==> src/rtl/oled_frame_streamer_if.sv <==
// oled_frame_streamer_if
//   Bundles the control, frame-memory and byte-stream signals of the OLED
//   frame streamer.
//   master modport: streamer side (drives busy/done, memory controls, byte stream).
//   slave modport : environment side (drives start, memory DataOut, byte_ready).
//   Signals:
//     start, busy, done              frame control
//     mem_we_bar, mem_cs_bar,
//     mem_addr, mem_data_in          frame memory read port (lane i = byte i)
//     byte_out, byte_valid,
//     byte_ready, byte_last          valid/ready byte stream to the serial driver
interface oled_frame_streamer_if #(
  parameter int ROWS          = 8,
  parameter int BYTES_PER_ROW = 12
);
  localparam int AW = (ROWS > 1) ? $clog2(ROWS) : 1;

  logic                          start;
  logic                          busy;
  logic                          done;
  logic                          mem_we_bar;
  logic                          mem_cs_bar;
  logic [AW-1:0]                 mem_addr;
  logic [BYTES_PER_ROW-1:0][7:0] mem_data_in;
  logic [7:0]                    byte_out;
  logic                          byte_valid;
  logic                          byte_ready;
  logic                          byte_last;

  modport master (
    input  start, mem_data_in, byte_ready,
    output busy, done, mem_we_bar, mem_cs_bar, mem_addr,
           byte_out, byte_valid, byte_last
  );

  modport slave (
    output start, mem_data_in, byte_ready,
    input  busy, done, mem_we_bar, mem_cs_bar, mem_addr,
           byte_out, byte_valid, byte_last
  );
endinterface

==> src/rtl/oled_frame_streamer.sv <==
// oled_frame_streamer
//   Reads a ROWS x BYTES_PER_ROW frame memory one row at a time, latches the
//   row, and streams its bytes in order over a valid/ready byte interface.
//   The memory is read-only from here (WE_bar tied high). The final byte of
//   the frame carries byte_last; a one-cycle done follows its handshake.
//   Ports:
//     clk  - system clock, rising edge
//     rst  - synchronous active-high reset
//     bus  - oled_frame_streamer_if.master (control, memory, byte stream)
module oled_frame_streamer #(
  parameter int ROWS          = 8,
  parameter int BYTES_PER_ROW = 12,
  parameter int READ_LATENCY  = 1
) (
  input  logic                         clk,
  input  logic                         rst,
  oled_frame_streamer_if.master        bus
);

  localparam int AW = (ROWS > 1) ? $clog2(ROWS) : 1;
  localparam int BW = (BYTES_PER_ROW > 1) ? $clog2(BYTES_PER_ROW) : 1;
  localparam int LW = (READ_LATENCY > 0) ? $clog2(READ_LATENCY + 1) : 1;

  localparam logic [AW-1:0] ROW_LAST = AW'(ROWS - 1);
  localparam logic [BW-1:0] IDX_LAST = BW'(BYTES_PER_ROW - 1);
  localparam logic [LW-1:0] LAT_LAST = LW'(READ_LATENCY);

  localparam logic [1:0] S_IDLE = 2'd0;
  localparam logic [1:0] S_READ = 2'd1;
  localparam logic [1:0] S_SEND = 2'd2;
  localparam logic [1:0] S_DONE = 2'd3;

  logic [1:0]    state_q, state_d;
  logic [AW-1:0] row_q, row_d;
  logic [BW-1:0] idx_q, idx_d;
  logic [LW-1:0] lat_q, lat_d;
  logic          cap;
  logic          hs;

  logic [BYTES_PER_ROW-1:0][7:0] buf_q;

  // Valid is a pure function of state, so ready only gates the transition.
  assign hs = (state_q == S_SEND) && bus.byte_ready;

  always_comb begin
    state_d = state_q;
    row_d   = row_q;
    idx_d   = idx_q;
    lat_d   = lat_q;
    cap     = 1'b0;
    case (state_q)
      S_IDLE: begin
        if (bus.start) begin
          state_d = S_READ;
          row_d   = '0;
          lat_d   = '0;
        end
      end
      S_READ: begin
        // Hold the address for READ_LATENCY+1 cycles; DataOut is valid in the last one.
        if (lat_q == LAT_LAST) begin
          cap     = 1'b1;
          idx_d   = '0;
          state_d = S_SEND;
        end else begin
          lat_d = lat_q + 1'b1;
        end
      end
      S_SEND: begin
        if (hs) begin
          if (idx_q != IDX_LAST) begin
            idx_d = idx_q + 1'b1;
          end else if (row_q != ROW_LAST) begin
            row_d   = row_q + 1'b1;
            lat_d   = '0;
            state_d = S_READ;
          end else begin
            state_d = S_DONE;
          end
        end
      end
      S_DONE:  state_d = S_IDLE;
      default: state_d = S_IDLE;
    endcase
  end

  always_ff @(posedge clk) begin
    if (rst) begin
      state_q <= S_IDLE;
      row_q   <= '0;
      idx_q   <= '0;
      lat_q   <= '0;
    end else begin
      state_q <= state_d;
      row_q   <= row_d;
      idx_q   <= idx_d;
      lat_q   <= lat_d;
    end
  end

  // Row buffer is pure data: loaded only on the capture cycle, never reset.
  always_ff @(posedge clk) begin
    if (cap) begin
      buf_q <= bus.mem_data_in;
    end
  end

  assign bus.busy       = (state_q != S_IDLE);
  assign bus.done       = (state_q == S_DONE);
  assign bus.mem_we_bar = 1'b1;
  assign bus.mem_cs_bar = (state_q != S_READ);
  assign bus.mem_addr   = row_q;
  assign bus.byte_valid = (state_q == S_SEND);
  assign bus.byte_out   = (state_q == S_SEND) ? buf_q[idx_q] : 8'h00;
  assign bus.byte_last  = (state_q == S_SEND) && (row_q == ROW_LAST) && (idx_q == IDX_LAST);

endmodule

==> src/flat_wrapper.sv <==
// flat-port wrapper written by rule: the top's interface ports become plain ports
module oled_frame_streamer_flat 
#(
  parameter int ROWS          = 8,
  parameter int BYTES_PER_ROW = 12,
  parameter int READ_LATENCY  = 1
)
  (clk, rst, bus_start, bus_mem_data_in, bus_byte_ready, bus_busy, bus_done, bus_mem_we_bar, bus_mem_cs_bar, bus_mem_addr, bus_byte_out, bus_byte_valid, bus_byte_last);
  oled_frame_streamer_if #(.ROWS(ROWS), .BYTES_PER_ROW(BYTES_PER_ROW)) bus_i ();
  input  logic clk;
  input  logic rst;
  input wire logic [$bits(bus_i.start)-1:0] bus_start;
  input wire logic [$bits(bus_i.mem_data_in)-1:0] bus_mem_data_in;
  input wire logic [$bits(bus_i.byte_ready)-1:0] bus_byte_ready;
  output wire logic [$bits(bus_i.busy)-1:0] bus_busy;
  output wire logic [$bits(bus_i.done)-1:0] bus_done;
  output wire logic [$bits(bus_i.mem_we_bar)-1:0] bus_mem_we_bar;
  output wire logic [$bits(bus_i.mem_cs_bar)-1:0] bus_mem_cs_bar;
  output wire logic [$bits(bus_i.mem_addr)-1:0] bus_mem_addr;
  output wire logic [$bits(bus_i.byte_out)-1:0] bus_byte_out;
  output wire logic [$bits(bus_i.byte_valid)-1:0] bus_byte_valid;
  output wire logic [$bits(bus_i.byte_last)-1:0] bus_byte_last;
  assign bus_i.start = bus_start;
  assign bus_i.mem_data_in = bus_mem_data_in;
  assign bus_i.byte_ready = bus_byte_ready;
  assign bus_busy = bus_i.busy;
  assign bus_done = bus_i.done;
  assign bus_mem_we_bar = bus_i.mem_we_bar;
  assign bus_mem_cs_bar = bus_i.mem_cs_bar;
  assign bus_mem_addr = bus_i.mem_addr;
  assign bus_byte_out = bus_i.byte_out;
  assign bus_byte_valid = bus_i.byte_valid;
  assign bus_byte_last = bus_i.byte_last;
  oled_frame_streamer #(.ROWS(ROWS), .BYTES_PER_ROW(BYTES_PER_ROW), .READ_LATENCY(READ_LATENCY)) u_core (.clk(clk), .rst(rst), .bus(bus_i));
endmodule
==> config.mk <==
export PLATFORM = ihp-sg13g2
export DESIGN_NAME = oled_frame_streamer_flat
export DESIGN_NICKNAME = d
export VERILOG_FILES = /design/src/rtl/oled_frame_streamer_if.sv /design/src/rtl/oled_frame_streamer.sv /design/src/flat_wrapper.sv
export SDC_FILE = /design/constraint.sdc
export NUM_CORES = 1
export LEC_CHECK = 0
export BUFFER_PORTS_ARGS = -buffer_cell sg13g2_buf_2
export CORE_ASPECT_RATIO = 0.8
export CORE_UTILIZATION = 55
export CTS_BUF_LIST = sg13g2_buf_16
export CTS_CLUSTER_SIZE = 8
export DETAILED_ROUTE_END_ITERATION = 16
export GPL_ROUTABILITY_DRIVEN = 1
export GPL_TIMING_DRIVEN = 0
export HOLD_SLACK_MARGIN = 0.12
export PLACE_DENSITY_LB_ADDON = 0.15
export SYNTH_ARGS = -nofsm -noshare
export SYNTH_HDL_FRONTEND = slang
export SYNTH_SLANG_ARGS = --single-unit
==> constraint.sdc <==
create_clock -name clk -period 1.12 [get_ports clk]
set_input_delay 0.112 -clock clk [delete_from_list [all_inputs] [get_ports clk]]
set_output_delay 0.112 -clock clk [all_outputs]
set_load 0.05 [all_outputs]
Yosys cells after proc, flatten, opt, wreduce, memory -nomap -nowiden
Index checks and enable logic that the tools add are counted.

$add $sub $neg: 3. Order comparisons: 1. Eq/ne operators: 14. Mux-type cells: 26. Reductions and logical operators: 12.

Operators with widths (count): $bmux W8 S4 (1); $mux W8 (2); $mux W3 (4); $mux W4 (3); $mux W2 (5); $ne A2 B1 Y1 const B (5); $reduce_and A5 Y1 (2); $pmux W2 S4 (1); $pmux W4 S2 (1); $reduce_and A4 Y1 (2); $mux W1 (7); $pmux W3 S2 (1); $reduce_bool A2 Y1 (3); $lt A4 B5 Y1 const B (1); $add A4 B1 Y4 const B (1); $eq A2 B2 Y1 const B (2); $eq A4 B4 Y1 const B (1); $ne A2 B2 Y1 const B (2); $ne A4 B4 Y1 const B (1); $add A3 B1 Y3 const B (1); $eq A3 B3 Y1 const B (1); $logic_and A1 B1 Y1 (3); $ne A3 B3 Y1 const B (1); $pmux W1 S3 (1); other kinds (4) (4).

Bits in registers: 106. Input bits: 100. Output and inout bits: 17. Logic and storage cells: 72.

Longest topological paths before layout
Gate-level depths: netlist (run 1).

Depth in word-level cells: 5. Depth in mapped cells: 7.

Worst setup path after synthesis (run 1)
Ideal clock, no wire load.

Path kind: reg-to-output. Start point: reg u_core.row_q[0] (netlist: u_core.bus.mem_addr[0]). End point: out bus_byte_last. Data arrival time: 1.231 ns. Setup slack: -0.223 ns. Cell stages (with the launch flop): 4. Cells stage by stage: dfrbpq_1 > and2_1 > nand2_1 > nor4_1.

Word-level cells in the longest chain between the ends: 3.

Ends and longest elaborated chain: start, declared (line oled_frame_streamer.sv:34) `logic [AW-1:0] row_q, row_d;`; start signal, assigned (line oled_frame_streamer.sv:95) `row_q <= row_d;`; $eq A3 B3 Y1 (line oled_frame_streamer.sv:115) `assign bus.byte_last = (state_q == S_SEND) && (row_q == ROW_LAST) && (idx_q == IDX_LAST);`; $logic_and A1 B1 Y1 (2 in a row) (line oled_frame_streamer.sv:115); end, declared (line flat_wrapper.sv:22) `output wire logic [$bits(bus_i.byte_last)-1:0] bus_byte_last;`.

Every way passes these cells.

Worst setup path in the final report (run 1)
Start point: reg u_core.idx_q[0]. End point: out bus_byte_out[6].

Word-level cells in the longest chain between the ends: 3.

Ends and longest elaborated chain: start, declared (line oled_frame_streamer.sv:35) `logic [BW-1:0] idx_q, idx_d;`; start signal, assigned (line oled_frame_streamer.sv:96) `idx_q <= idx_d;`; $bmux W8 S4 (line oled_frame_streamer.sv:114) `assign bus.byte_out = (state_q == S_SEND) ? buf_q[idx_q] : 8'h00;`; $mux W8 (not written as such) (line oled_frame_streamer.sv:114); $mux W8 (line oled_frame_streamer.sv:114); end, declared (line flat_wrapper.sv:20) `output wire logic [$bits(bus_i.byte_out)-1:0] bus_byte_out;`.

Every way passes these cells. The select of a mux whose other input is x is not followed.

==> summary.txt, run 1 <==
Run status
  • Status: complete, but fails checks
  • Failing checks: max-fanout violations, negative setup slack

Layout
  • Multi-input logic area: ~3600 um2
  • Layout cell share with drive strength beyond 1: between 20% and 30%
  • Layout Cell Area excl Fill: 15100 um2
  • Synthesis-to-finish area growth: 62.6%
  • Ant diodes: 0
  • Fillers: 318
  • Seq. cell area: roughly 5200 um2
  • Nets: 835

Timing
  • Setup ws final: -247 ps
  • Setup TNS: -9670 ps
  • Fin crit period: ~1400 ps
  • Worst Max-Slew Pin Slew: between 200 and 250 ps
  • Max-slew violations: 0
  • Max Clock Skew: 9.22 ps
  • Fmax: ~0.73 GHz
  • Relative slew slack: about nine tenths
  • Unrepaired setup endpoints after global routing: true
  • Max-fanout violation count: 1
  • Final setup viols: 103
  • Final Hold Violating Endpoints: 0
  • Tcrit/Tclk final: 122%

Yosys
  • Syn_area_per_cell: around 27 um2
  • Mapped Area: about 9300 um2
  • Main synth FF type: dfrbpq_1
  • Sequential share of the synthesized area: between 50 and 60%
  • Synth unique cells: 35
  • Synth Warn #: 1
  • Cells after Synth: roughly 350
  • #FFs+latches synth: between 100 and 150

Critical path
  • Max stage delay on crit path: around 220 ps
  • CP Cell Sequence: buf_16, buf_2, buf_8, mux4_1, a22oi_1, nand2_2, buf_8
  • Reg-to-Reg End: u_core.buf_q[0]$_DFFE_PP_
  • Reg-to-Reg Start: u_core.state_q[0]$_SDFFE_PP0P_
  • Most frequent CP cell: buf_8
  • Endpoint type of the worst setup path: primary output
  • Crit path buffers/inverters: 4
  • Data required, critical path: about 1000 ps
  • Worst reg2reg setup slack: -170 ps
  • CP Launch Type: register
  • Top Family by Delay on Critical Path: buffers and inverters
  • Slowest-stage cell, CP: dfrbpq_2
  • Crit-path max FO: 8
  • Worst r2r path cells: 9
  • Crit Path Category: register to primary output
  • Arr. time, crit path: 1260 ps

Global route
  • Largest net degree at the start of global routing: 17
  • Initial antenna violation count: 0
  • Global-route wire length before repair: roughly 37 mm
  • GRT Overall Usage: 12.7%
  • Vias in the first global route: between 4k and 5k
  • Grt ovf: 0

Pwr
  • Total power per unit cell area: around 900 nW/um2
  • Final Power: between 10 and 15 mW
  • Maximum vdd ir drop: 0.0169 V
  • Leakage power: 293 nW

Floorplan
  • # rows: 30
  • Initial core utilization: around 57%
  • Well Taps: 0
  • Die Span X: approximately 180 um
  • Die area: 27200 um2
  • Ports: ~120
  • Core ar.: 16400 um2
  • DIE HEIGHT: between 150 and 200 um

Drt
  • Total Wirelength: around 28 mm
  • Iter 0 DRT Violations: 414
  • DRC: 0
  • Remaining antenna violation count: 0
  • Vias/cell: 6.09
  • Via count: ~4.5k
  • WL/cell: around 38 um
  • DR pass1 iterations: 4

Clocking
  • Clock Latency Late Sink: 220 ps
  • H-tree Lvls: 4
  • Clock Path Buffers: 2
  • Clock transition at the registers of the reported paths: ~30 ps
  • CTS root buffer: buf_16
  • CTS tree: done
  • Inserted Clock Buffers: 17
  • # clock sinks: between 100 and 150

Placement
  • DP Worst Slack: -1080 ps
  • Routability cong.: about 0.53
  • Post-placement cell area: approximately 11000 um2
  • Number of port buffers: 115
  • Final HPWL DP: 14.8 mm

Worst hold path
  • WHS Endpoint: u_core.lat_q$_SDFFE_PP0P_
  • Hold Crit Start: bus_start
  • Hold Crit Class: input pin to register
  • Hold depth: 4

Job
  • Max Cap Violations: 0
-- placed cells by master, fill, tap and decap left out, types with 3 or more instances in the layout --
master and count:
buf_2 112, tiehi 107, dfrbpq_1 102, mux2_1 97
dlygate4sd3_1 97, buf_16 43, buf_8 30, mux4_1 24
buf_1 19, nand2_2 12, nand2_1 12, a21oi_1 11
inv_1 10, a22oi_1 8, nor3_2 5, nand3_1 5
o21ai_1 5, nor2_1 5, nand2b_1 4, dfrbpq_2 4
and2_1 3, buf_4 3
-- metrics by stage --
| stage | hold slack [ps] | std cells | utilization [%] |
|---|---|---|---|
| after floorplan | 241 | 452 | - |
| after global placement | 300 | 567 | 67.7 |
| after detailed placement | 301 | 586 | 68.6 |
| after CTS | 168 | 729 | 88.7 |
| after global routing | 211 | 739 | 92.0 |
| final | 197 | 739 | 92.0 |
-- cells by family (layout without fill, tap and decap cells) --
family                    after synthesis  after routing  synth area share (%)
other                                   1            107                0.0783
DFF                                   106            106                  56.0
muxes                                 121            121                  28.8
buffers and inverters                  28            315                  5.67
and+or+nand+nor                        64             64                  6.65
AOI/OAI and AO/OA                      25             25                  2.60
xor gates and xnor gates                1              1                 0.157
-- worst max-delay path by stage --
stage	from	endpoint	slack, ps	cells after the start
4_1_cts	u_core.idx_q[0]$_SDFFE_PP0P_	bus_byte_out[5]	-240	7
5_1_grt	u_core.idx_q[0]$_SDFFE_PP0P_	bus_byte_out[6]	-310	7
3_5_place_dp	u_core.state_q[0]$_SDFFE_PP0P_	u_core.buf_q[92]$_DFFE_PP_	-1080	9
3_3_place_gp	u_core.state_q[0]$_SDFFE_PP0P_	bus_byte_out[4]	-130	6
6_report	u_core.idx_q[0]$_SDFFE_PP0P_	bus_byte_out[6]	-250	7
2_1_floorplan	u_core.idx_q[0]$_SDFFE_PP0P_	bus_byte_out[4]	9	5
-- repair_timing --
| action | in CTS | in global routing |
|---|---|---|
| endpoints found under the hold margin | 99 | 0 |
| setup buffers | 29 | 18 |
| hold buffers | 97 | 0 |
| pin swaps | 18 | 9 |
| resized for setup | 101 | 51 |
| endpoints found under the setup margin | 105 | 53 |
-- worst register-to-register path, stage delays in order (launching register included) --
cell and delay, ps:
dfrbpq_2 220, buf_1 100, nor2b_2 140, and2_2 160
buf_16 100, buf_16 70, buf_16 80, buf_16 70
buf_16 70, mux2_1 160
-- power by group --
group	switching, mW	internal (mW)
logic	0.709	1.49
registers	0.690	7.24
clock network	1.22	2.21
total	2.62	10.9
-- routing by layer --
metal   track usage (%)  routed length, um  vias up
Metal1                -                  -     2054
Metal2             35.2              15000     2229
Metal4            0.728               2150        0
Metal5                0                  0        -
Metal3             17.5              11200      218
-- synthesized netlist by cell type, types with 2 or more instances --
cell,count,area [um2]
a21oi_1,12,109
a22oi_1,8,86.8
and2_1,3,27.2
buf_1,4,29.0
buf_16,4,181
buf_2,3,27.2
buf_4,3,43.5
buf_8,9,212
dfrbpq_1,106,5190
inv_1,4,21.8
mux2_1,97,1760
mux4_1,24,914
nand2_1,22,160
nand2_2,2,21.8
nand2b_1,4,36.3
nand3_1,5,45.4
nor2_1,5,36.3
nor2_2,2,21.8
nor2b_1,2,18.1
nor3_1,2,18.1
nor3_2,5,81.6
nor4_1,2,21.8
o21ai_1,5,45.4
or2_1,2,18.1
-- state kept, by name, indices dropped and copies added (netlist names) --
| register | cells |
|---|---|
| u_core.buf_q | 96 |
| u_core.lat_q | 1 |
| u_core.idx_q | 4 |
| u_core.state_q | 2 |
| u_core.bus.mem_addr | 3 |
-- layout make-up --
| type | instances | area share (%) |
|---|---|---|
| clock inverters | 6 | 0.217 |
| clock buffers | 17 | 5.11 |
| plain buffers | 15 | 2.44 |
| repair buffers | 272 | 28.5 |
| multi-input cells | 211 | 23.9 |
| flip-flops and latches | 106 | 34.5 |
| tie cells | 107 | 5.15 |
| inverters | 5 | 0.217 |
Power figures use the tool's default switching activity.
==> run 2, diff against run 1 <==
MAX_ROUTING_LAYER = Metal4   (was unset)
==> summary.txt, run 2 (synthesis results as in run 1) <==
Run status
  • Status: complete, but fails checks
  • Failing checks: max-fanout violations, negative setup slack

Worst hold path
  • Hold Crit Class: input pin to register
  • Hold depth: 4

Floorplan
  • Core ar.: about 16000 um2
  • Well Taps: 0
  • Die Span X: ~180 um
  • DIE HEIGHT: between 150 and 200 um
  • Die area: around 27000 um2
  • # rows: 30
  • Ports: about 120
  • Initial core utilization: 56.6%

Clocking
  • CTS tree: done
  • Clock Path Buffers: 2
  • Clock Latency Late Sink: approximately 220 ps
  • Clock transition at the registers of the reported paths: 30 ps
  • CTS root buffer: buf_16
  • # clock sinks: ~110
  • H-tree Lvls: 4
  • Inserted Clock Buffers: 17

Critical path
  • Worst r2r path cells: 9
  • Crit path buffers/inverters: 4
  • Data required, critical path: 1010 ps
  • Endpoint type of the worst setup path: primary output
  • Slowest-stage cell, CP: mux4_1
  • Top Family by Delay on Critical Path: buffers and inverters
  • CP Cell Sequence: buf_16, buf_16, buf_8, mux4_1, a22oi_1, nand2_2, buf_8
  • Crit. path cell count: 7
  • Max stage delay on crit path: ~250 ps
  • Crit-path max FO: 4
  • Arr. time, crit path: 1270 ps
  • Crit Path Category: register to primary output
  • CP Launch Type: register

Layout
  • Layout cell share with drive strength beyond 1: a little under a third
  • Seq. cell area: approximately 5200 um2
  • Leading cell type in the layout, fill and taps excluded: buf_2
  • Fillers: around 310
  • Multi-input logic area: 3610 um2
  • Synthesis-to-finish area growth: 62.5%
  • Nets: ~830
  • Most frequent cells in the layout: buf_2 (110), tiehi (107), dfrbpq_1 (102)
  • Ant diodes: 0
  • Finished Layout Cells: approximately 740
  • Register name with the most flops: u_core.buf_q
  • Largest register FFs: 96

Drt
  • DRC: 0
  • Via count: 4639
  • WL/cell: about 39 um
  • Metal4 wire length: just over 2 mm
  • Iter 0 DRT Violations: just over 400
  • Remaining antenna violation count: 0
  • Wire length on Metal2: 15.6 mm
  • Vias/cell: 6.30
  • Total Wirelength: roughly 29 mm
  • DR pass1 iterations: 5
  • WL Metal3: 11.1 mm

Pwr
  • Switching share of power: approximately a fifth
  • Comb pwr share: between 10% and 20%
  • Total power per unit cell area: 904 nW/um2
  • Clock network fraction of design power: approximately 25%
  • Psw: about 2.7 mW
  • Sequential share of power: between 50 and 60%
  • Internal power: between 10 and 15 mW
  • Maximum vdd ir drop: 0.00574 V
  • Leakage power: 296 nW

Global route
  • Metal2 Usage GRT: a little over a third
  • GRT Overall Usage: between 15 and 20%
  • Global-route wire length before repair: roughly 37 mm
  • Metal4 Resource Use GR: less than 1%
  • Grt ovf: 0
  • GR Layer Usage Metal3: ~18%
  • Vias in the first global route: approximately 4.6k
  • Initial antenna violation count: 0
  • GR peak layer: Metal2
  • Largest net degree at the start of global routing: 17

Timing
  • Max Clock Skew: 7.26 ps
  • Fin crit period: about 1400 ps
  • Unrepaired setup endpoints after global routing: true
  • Worst Max-Slew Pin Slew: 259 ps
  • Max-slew violations: 0
  • Final Hold Violating Endpoints: 0
  • Setup ws final: -263 ps
  • Fmax: slightly above 0.7 GHz
  • Tcrit/Tclk final: 124%
  • Relative slew slack: 89.7%
  • Final setup viols: a little over 100
  • Worst hold slack: 222 ps
  • Max-fanout violation count: 1
  • Setup TNS: -7550 ps

Placement
  • Final HPWL DP: 14.8 mm
  • Number of port buffers: approximately 120
  • Post-Place Cells: 586
  • Routability cong.: about 0.66

Job
  • Max Cap Violations: 0
## run 2: changes by cell type in the layout (fill, tap and decap cells not counted), sizes merged
cell,previous run,this run
buf,207,204
## run 2: power groups by stage
stage | registers, mW | logic, mW | clock network [mW]
CTS | 7.81 | 1.95 | 3.35
finish | 7.96 | 2.22 | 3.44
global route | 8.05 | 2.34 | 3.58
floorplan | 7.60 | 1.32 | 0
global placement | 7.77 | 1.58 | 0
detailed placement | 7.84 | 1.64 | 0
## run 2: final timing paths
| kind | endpoint | slack [ps] | from |
|---|---|---|---|
| max | bus_byte_out[4] | -260 | u_core.idx_q[0]$_SDFFE_PP0P_ |
| min | u_core.lat_q$_SDFFE_PP0P_ | 220 | bus_start |
| max reg2reg | u_core.idx_q[1]$_SDFFE_PP0P_ | -140 | u_core.state_q[0]$_SDFFE_PP0P_ |
| min reg2reg | u_core.buf_q[66]$_DFFE_PP_ | 320 | u_core.buf_q[66]$_DFFE_PP_ |
## run 2: timing repair
action                                 in CTS  in global routing
hold buffers                               97                  0
cloned                                      0                  0
setup buffers                              29                 14
pin swaps                                  18                  8
setup endpoints to repair                 105                 55
endpoints found under the hold margin      99                  0
resized for setup                         101                 54
## run 2: worst register-to-register path, stage delays in order, from the launching register on
cell      delay (ps)
dfrbpq_2         210
buf_1            100
nor2b_2          130
and2_2           170
buf_16           100
buf_16            80
buf_8             60
o21ai_1           90
xnor2_1          130
nor3_2            70
## run 2: per-layer routing
metal | share of wire (%) | vias up
Metal5 | 0 | -
Metal4 | 7.2 | 0
Metal3 | 39 | 269
Metal2 | 54 | 2322
Metal1 | - | 2048
## run 2: metrics by stage
stage	worst slack, ps	total power, mW	utilization [%]	area, um2
floorplan	9.35	8.92	-	10100
global placement	-133	9.35	67.7	11100
detailed placement	-1080	9.48	68.6	11200
CTS	-238	13.1	88.7	14500
global route	-326	14.0	92.0	15100
finish	-263	13.6	92.0	15100
## run 2: final cells by class
class / count / area share, %
sequential: 106 / 34.5
timing repair buffer: 269 / 28.3
multi-input combinational: 211 / 24.0
tie: 107 / 5.15
clock buffer: 17 / 5.12
buffer: 15 / 2.53
clock inverter: 6 / 0.217
inverter: 5 / 0.217
==> run 3, diff against run 2 <==
CORE_UTILIZATION = 56   (was 55)
CTS_BUF_LIST = sg13g2_buf_8   (was sg13g2_buf_16)
==> summary.txt, run 3 (synthesis results as in run 1) <==
Run status
  • Status: complete, but fails checks
  • Failing checks: max-fanout violations, negative setup slack

Critical path
  • Critical path launch point: u_core.idx_q[0]$_SDFFE_PP0P_
  • Endpoint type of the worst setup path: primary output
  • Reg-to-Reg End: u_core.buf_q[2]$_DFFE_PP_
  • CP endpoint: bus_byte_out[4]
  • Most frequent CP cell: buf_16
  • Slowest-stage cell, CP: mux4_1
  • Worst reg2reg setup slack: -230 ps
  • Max stage delay on crit path: approximately 250 ps
  • Crit-path max FO: 7
  • Reg-to-Reg Start: u_core.state_q[0]$_SDFFE_PP0P_
  • Crit. path cell count: 8
  • Crit Path Category: register to primary output
  • Data required, critical path: between 1000 and 1500 ps
  • CP Cell Sequence: buf_16, buf_16, buf_16, buf_1, mux4_1, nand2_1, nand2_2, buf_8
  • Arr. time, crit path: 1290 ps
  • Worst r2r path cells: 10
  • Top Family by Delay on Critical Path: buffers and inverters
  • CP Launch Type: register
  • Crit path buffers/inverters: 5

Pwr
  • Leakage power: around 290 nW
  • Final Power: about 12 mW
  • Total power per unit cell area: 828 nW/um2
  • Maximum vdd ir drop: approximately 0.0087 V

Clocking
  • Inserted Clock Buffers: 17
  • CTS root buffer: buf_8
  • Clock Path Buffers: 2
  • Clock Latency Late Sink: ~240 ps
  • CTS tree: done
  • Clock transition at the registers of the reported paths: 40 ps
  • # clock sinks: 106
  • H-tree Lvls: 4

Layout
  • Most frequent cells in the layout: buf_2 (112), tiehi (107), dfrbpq_1 (99)
  • Fillers: ~340
  • Multi-input logic area: 3610 um2
  • Layout cell share with drive strength beyond 1: between 30% and 40%
  • Nets: approximately 840
  • Synthesis-to-finish area growth: 59.7%
  • Ant diodes: 0
  • Leading cell type in the layout, fill and taps excluded: buf_2
  • Seq. cell area: 5210 um2
  • Largest register FFs: 96
  • Register name with the most flops: u_core.buf_q
  • Finished Core Util: roughly nine tenths

Timing
  • Max Clock Skew: 5.93 ps
  • Max-slew violations: 0
  • Final Hold Violating Endpoints: 0
  • Setup ws final: -281 ps
  • Unrepaired setup endpoints after global routing: true
  • Tcrit/Tclk final: 125%
  • Final setup viols: 80
  • Fin crit period: about 1400 ps
  • Max-fanout violation count: 1
  • Worst Max-Slew Pin Slew: approximately 260 ps
  • Worst hold slack: 217 ps
  • Relative slew slack: about nine tenths
  • Fmax: 0.714 GHz

Placement
  • Routability cong.: between 0.6 and 0.7
  • Final HPWL DP: 14.4 mm
  • Number of port buffers: 115

Worst hold path
  • Hold depth: 4
  • Hold Crit Class: input pin to register

Global route
  • Initial antenna violation count: 0
  • Grt ovf: 0
  • Largest net degree at the start of global routing: 17
  • Vias in the first global route: about 4.5k
  • GRT Overall Usage: 16.4%
  • Global-route wire length before repair: 34.5 mm

Floorplan
  • Well Taps: 0
  • Die Span X: around 180 um
  • Core ar.: about 16000 um2
  • Die area: 26800 um2
  • Initial core utilization: between 50% and 60%
  • DIE HEIGHT: roughly 150 um
  • # rows: 30
  • Ports: between 100 and 150

Drt
  • Vias/cell: between 6 and 7
  • Wire length on Metal2: about 15 mm
  • DR pass1 iterations: 4
  • Metal4 wire length: approximately 1.5 mm
  • WL Metal3: 10.2 mm
  • WL/cell: ~36 um
  • Via count: 4453
  • Remaining antenna violation count: 0
  • Iter 0 DRT Violations: between 300 and 400
  • DRC: 0
  • Total Wirelength: roughly 27 mm

Job
  • Max Cap Violations: 0
run 3: worst min path at each step:
| stage | startpoint | to | slack [ps] |
|---|---|---|---|
| after floorplan | bus_mem_data_in[0] | u_core.buf_q[0]$_DFFE_PP_ | 240 |
| after global placement | bus_mem_data_in[39] | u_core.buf_q[39]$_DFFE_PP_ | 300 |
| after detailed placement | bus_mem_data_in[58] | u_core.buf_q[58]$_DFFE_PP_ | 300 |
| after CTS | bus_start | u_core.lat_q$_SDFFE_PP0P_ | 120 |
| after global routing | bus_byte_ready | u_core.state_q[0]$_SDFFE_PP0P_ | 230 |
| final | bus_start | u_core.lat_q$_SDFFE_PP0P_ | 220 |
run 3: metrics by stage:
stage	TNS (ps)	setup slack (ps)	std cells	cell area (um2)
2_1_floorplan	0	9.35	452	10100
3_3_place_gp	-863	-126	567	11100
3_5_place_dp	-58960	-1050	586	11200
4_1_cts	-4490	-230	726	14400
5_1_grt	-12680	-352	741	14800
6_report	-9910	-281	741	14800
run 3: power breakdown:
group | internal (mW) | switching, mW | total (mW)
Clock | 1.13 | 1.00 | 2.13
Sequential | 7.23 | 0.703 | 7.93
Combinational | 1.50 | 0.705 | 2.20
Total | 9.85 | 2.41 | 12.3
run 3: per-layer routing:
metal,vias to the layer above,share of wire (%),GRT usage (%)
Metal4,0,5.8,0.681
Metal1,2066,-,-
Metal5,-,0,-
Metal2,2147,56,32.0
Metal3,240,38,16.6
run 3: cell type report:
class	count	share of cell area (%)
Sequential cell	106	35.2
Timing Repair Buffer	273	29.0
Multi-Input combinational cell	211	24.4
Tie cell	107	5.24
Buffer	16	3.05
Clock buffer	17	2.71
Clock inverter	6	0.221
Inverter	5	0.221
run 3: worst register-to-register path: cells and delay by family, from the launching register on:
| family | cells | stage delay, ps |
|---|---|---|
| AND/OR/NAND/NOR | 2 | 280 |
| multiplexers | 1 | 190 |
| buffers and inverters | 7 | 540 |
| flip-flops | 1 | 210 |
run 3: what timing repair did:
action	4_1_cts	5_1_grt
gates resized for setup	115	43
pin swaps	13	9
endpoints found under the hold margin	99	0
setup endpoints to repair	106	96
hold buffers	97	0
setup buffers	24	19
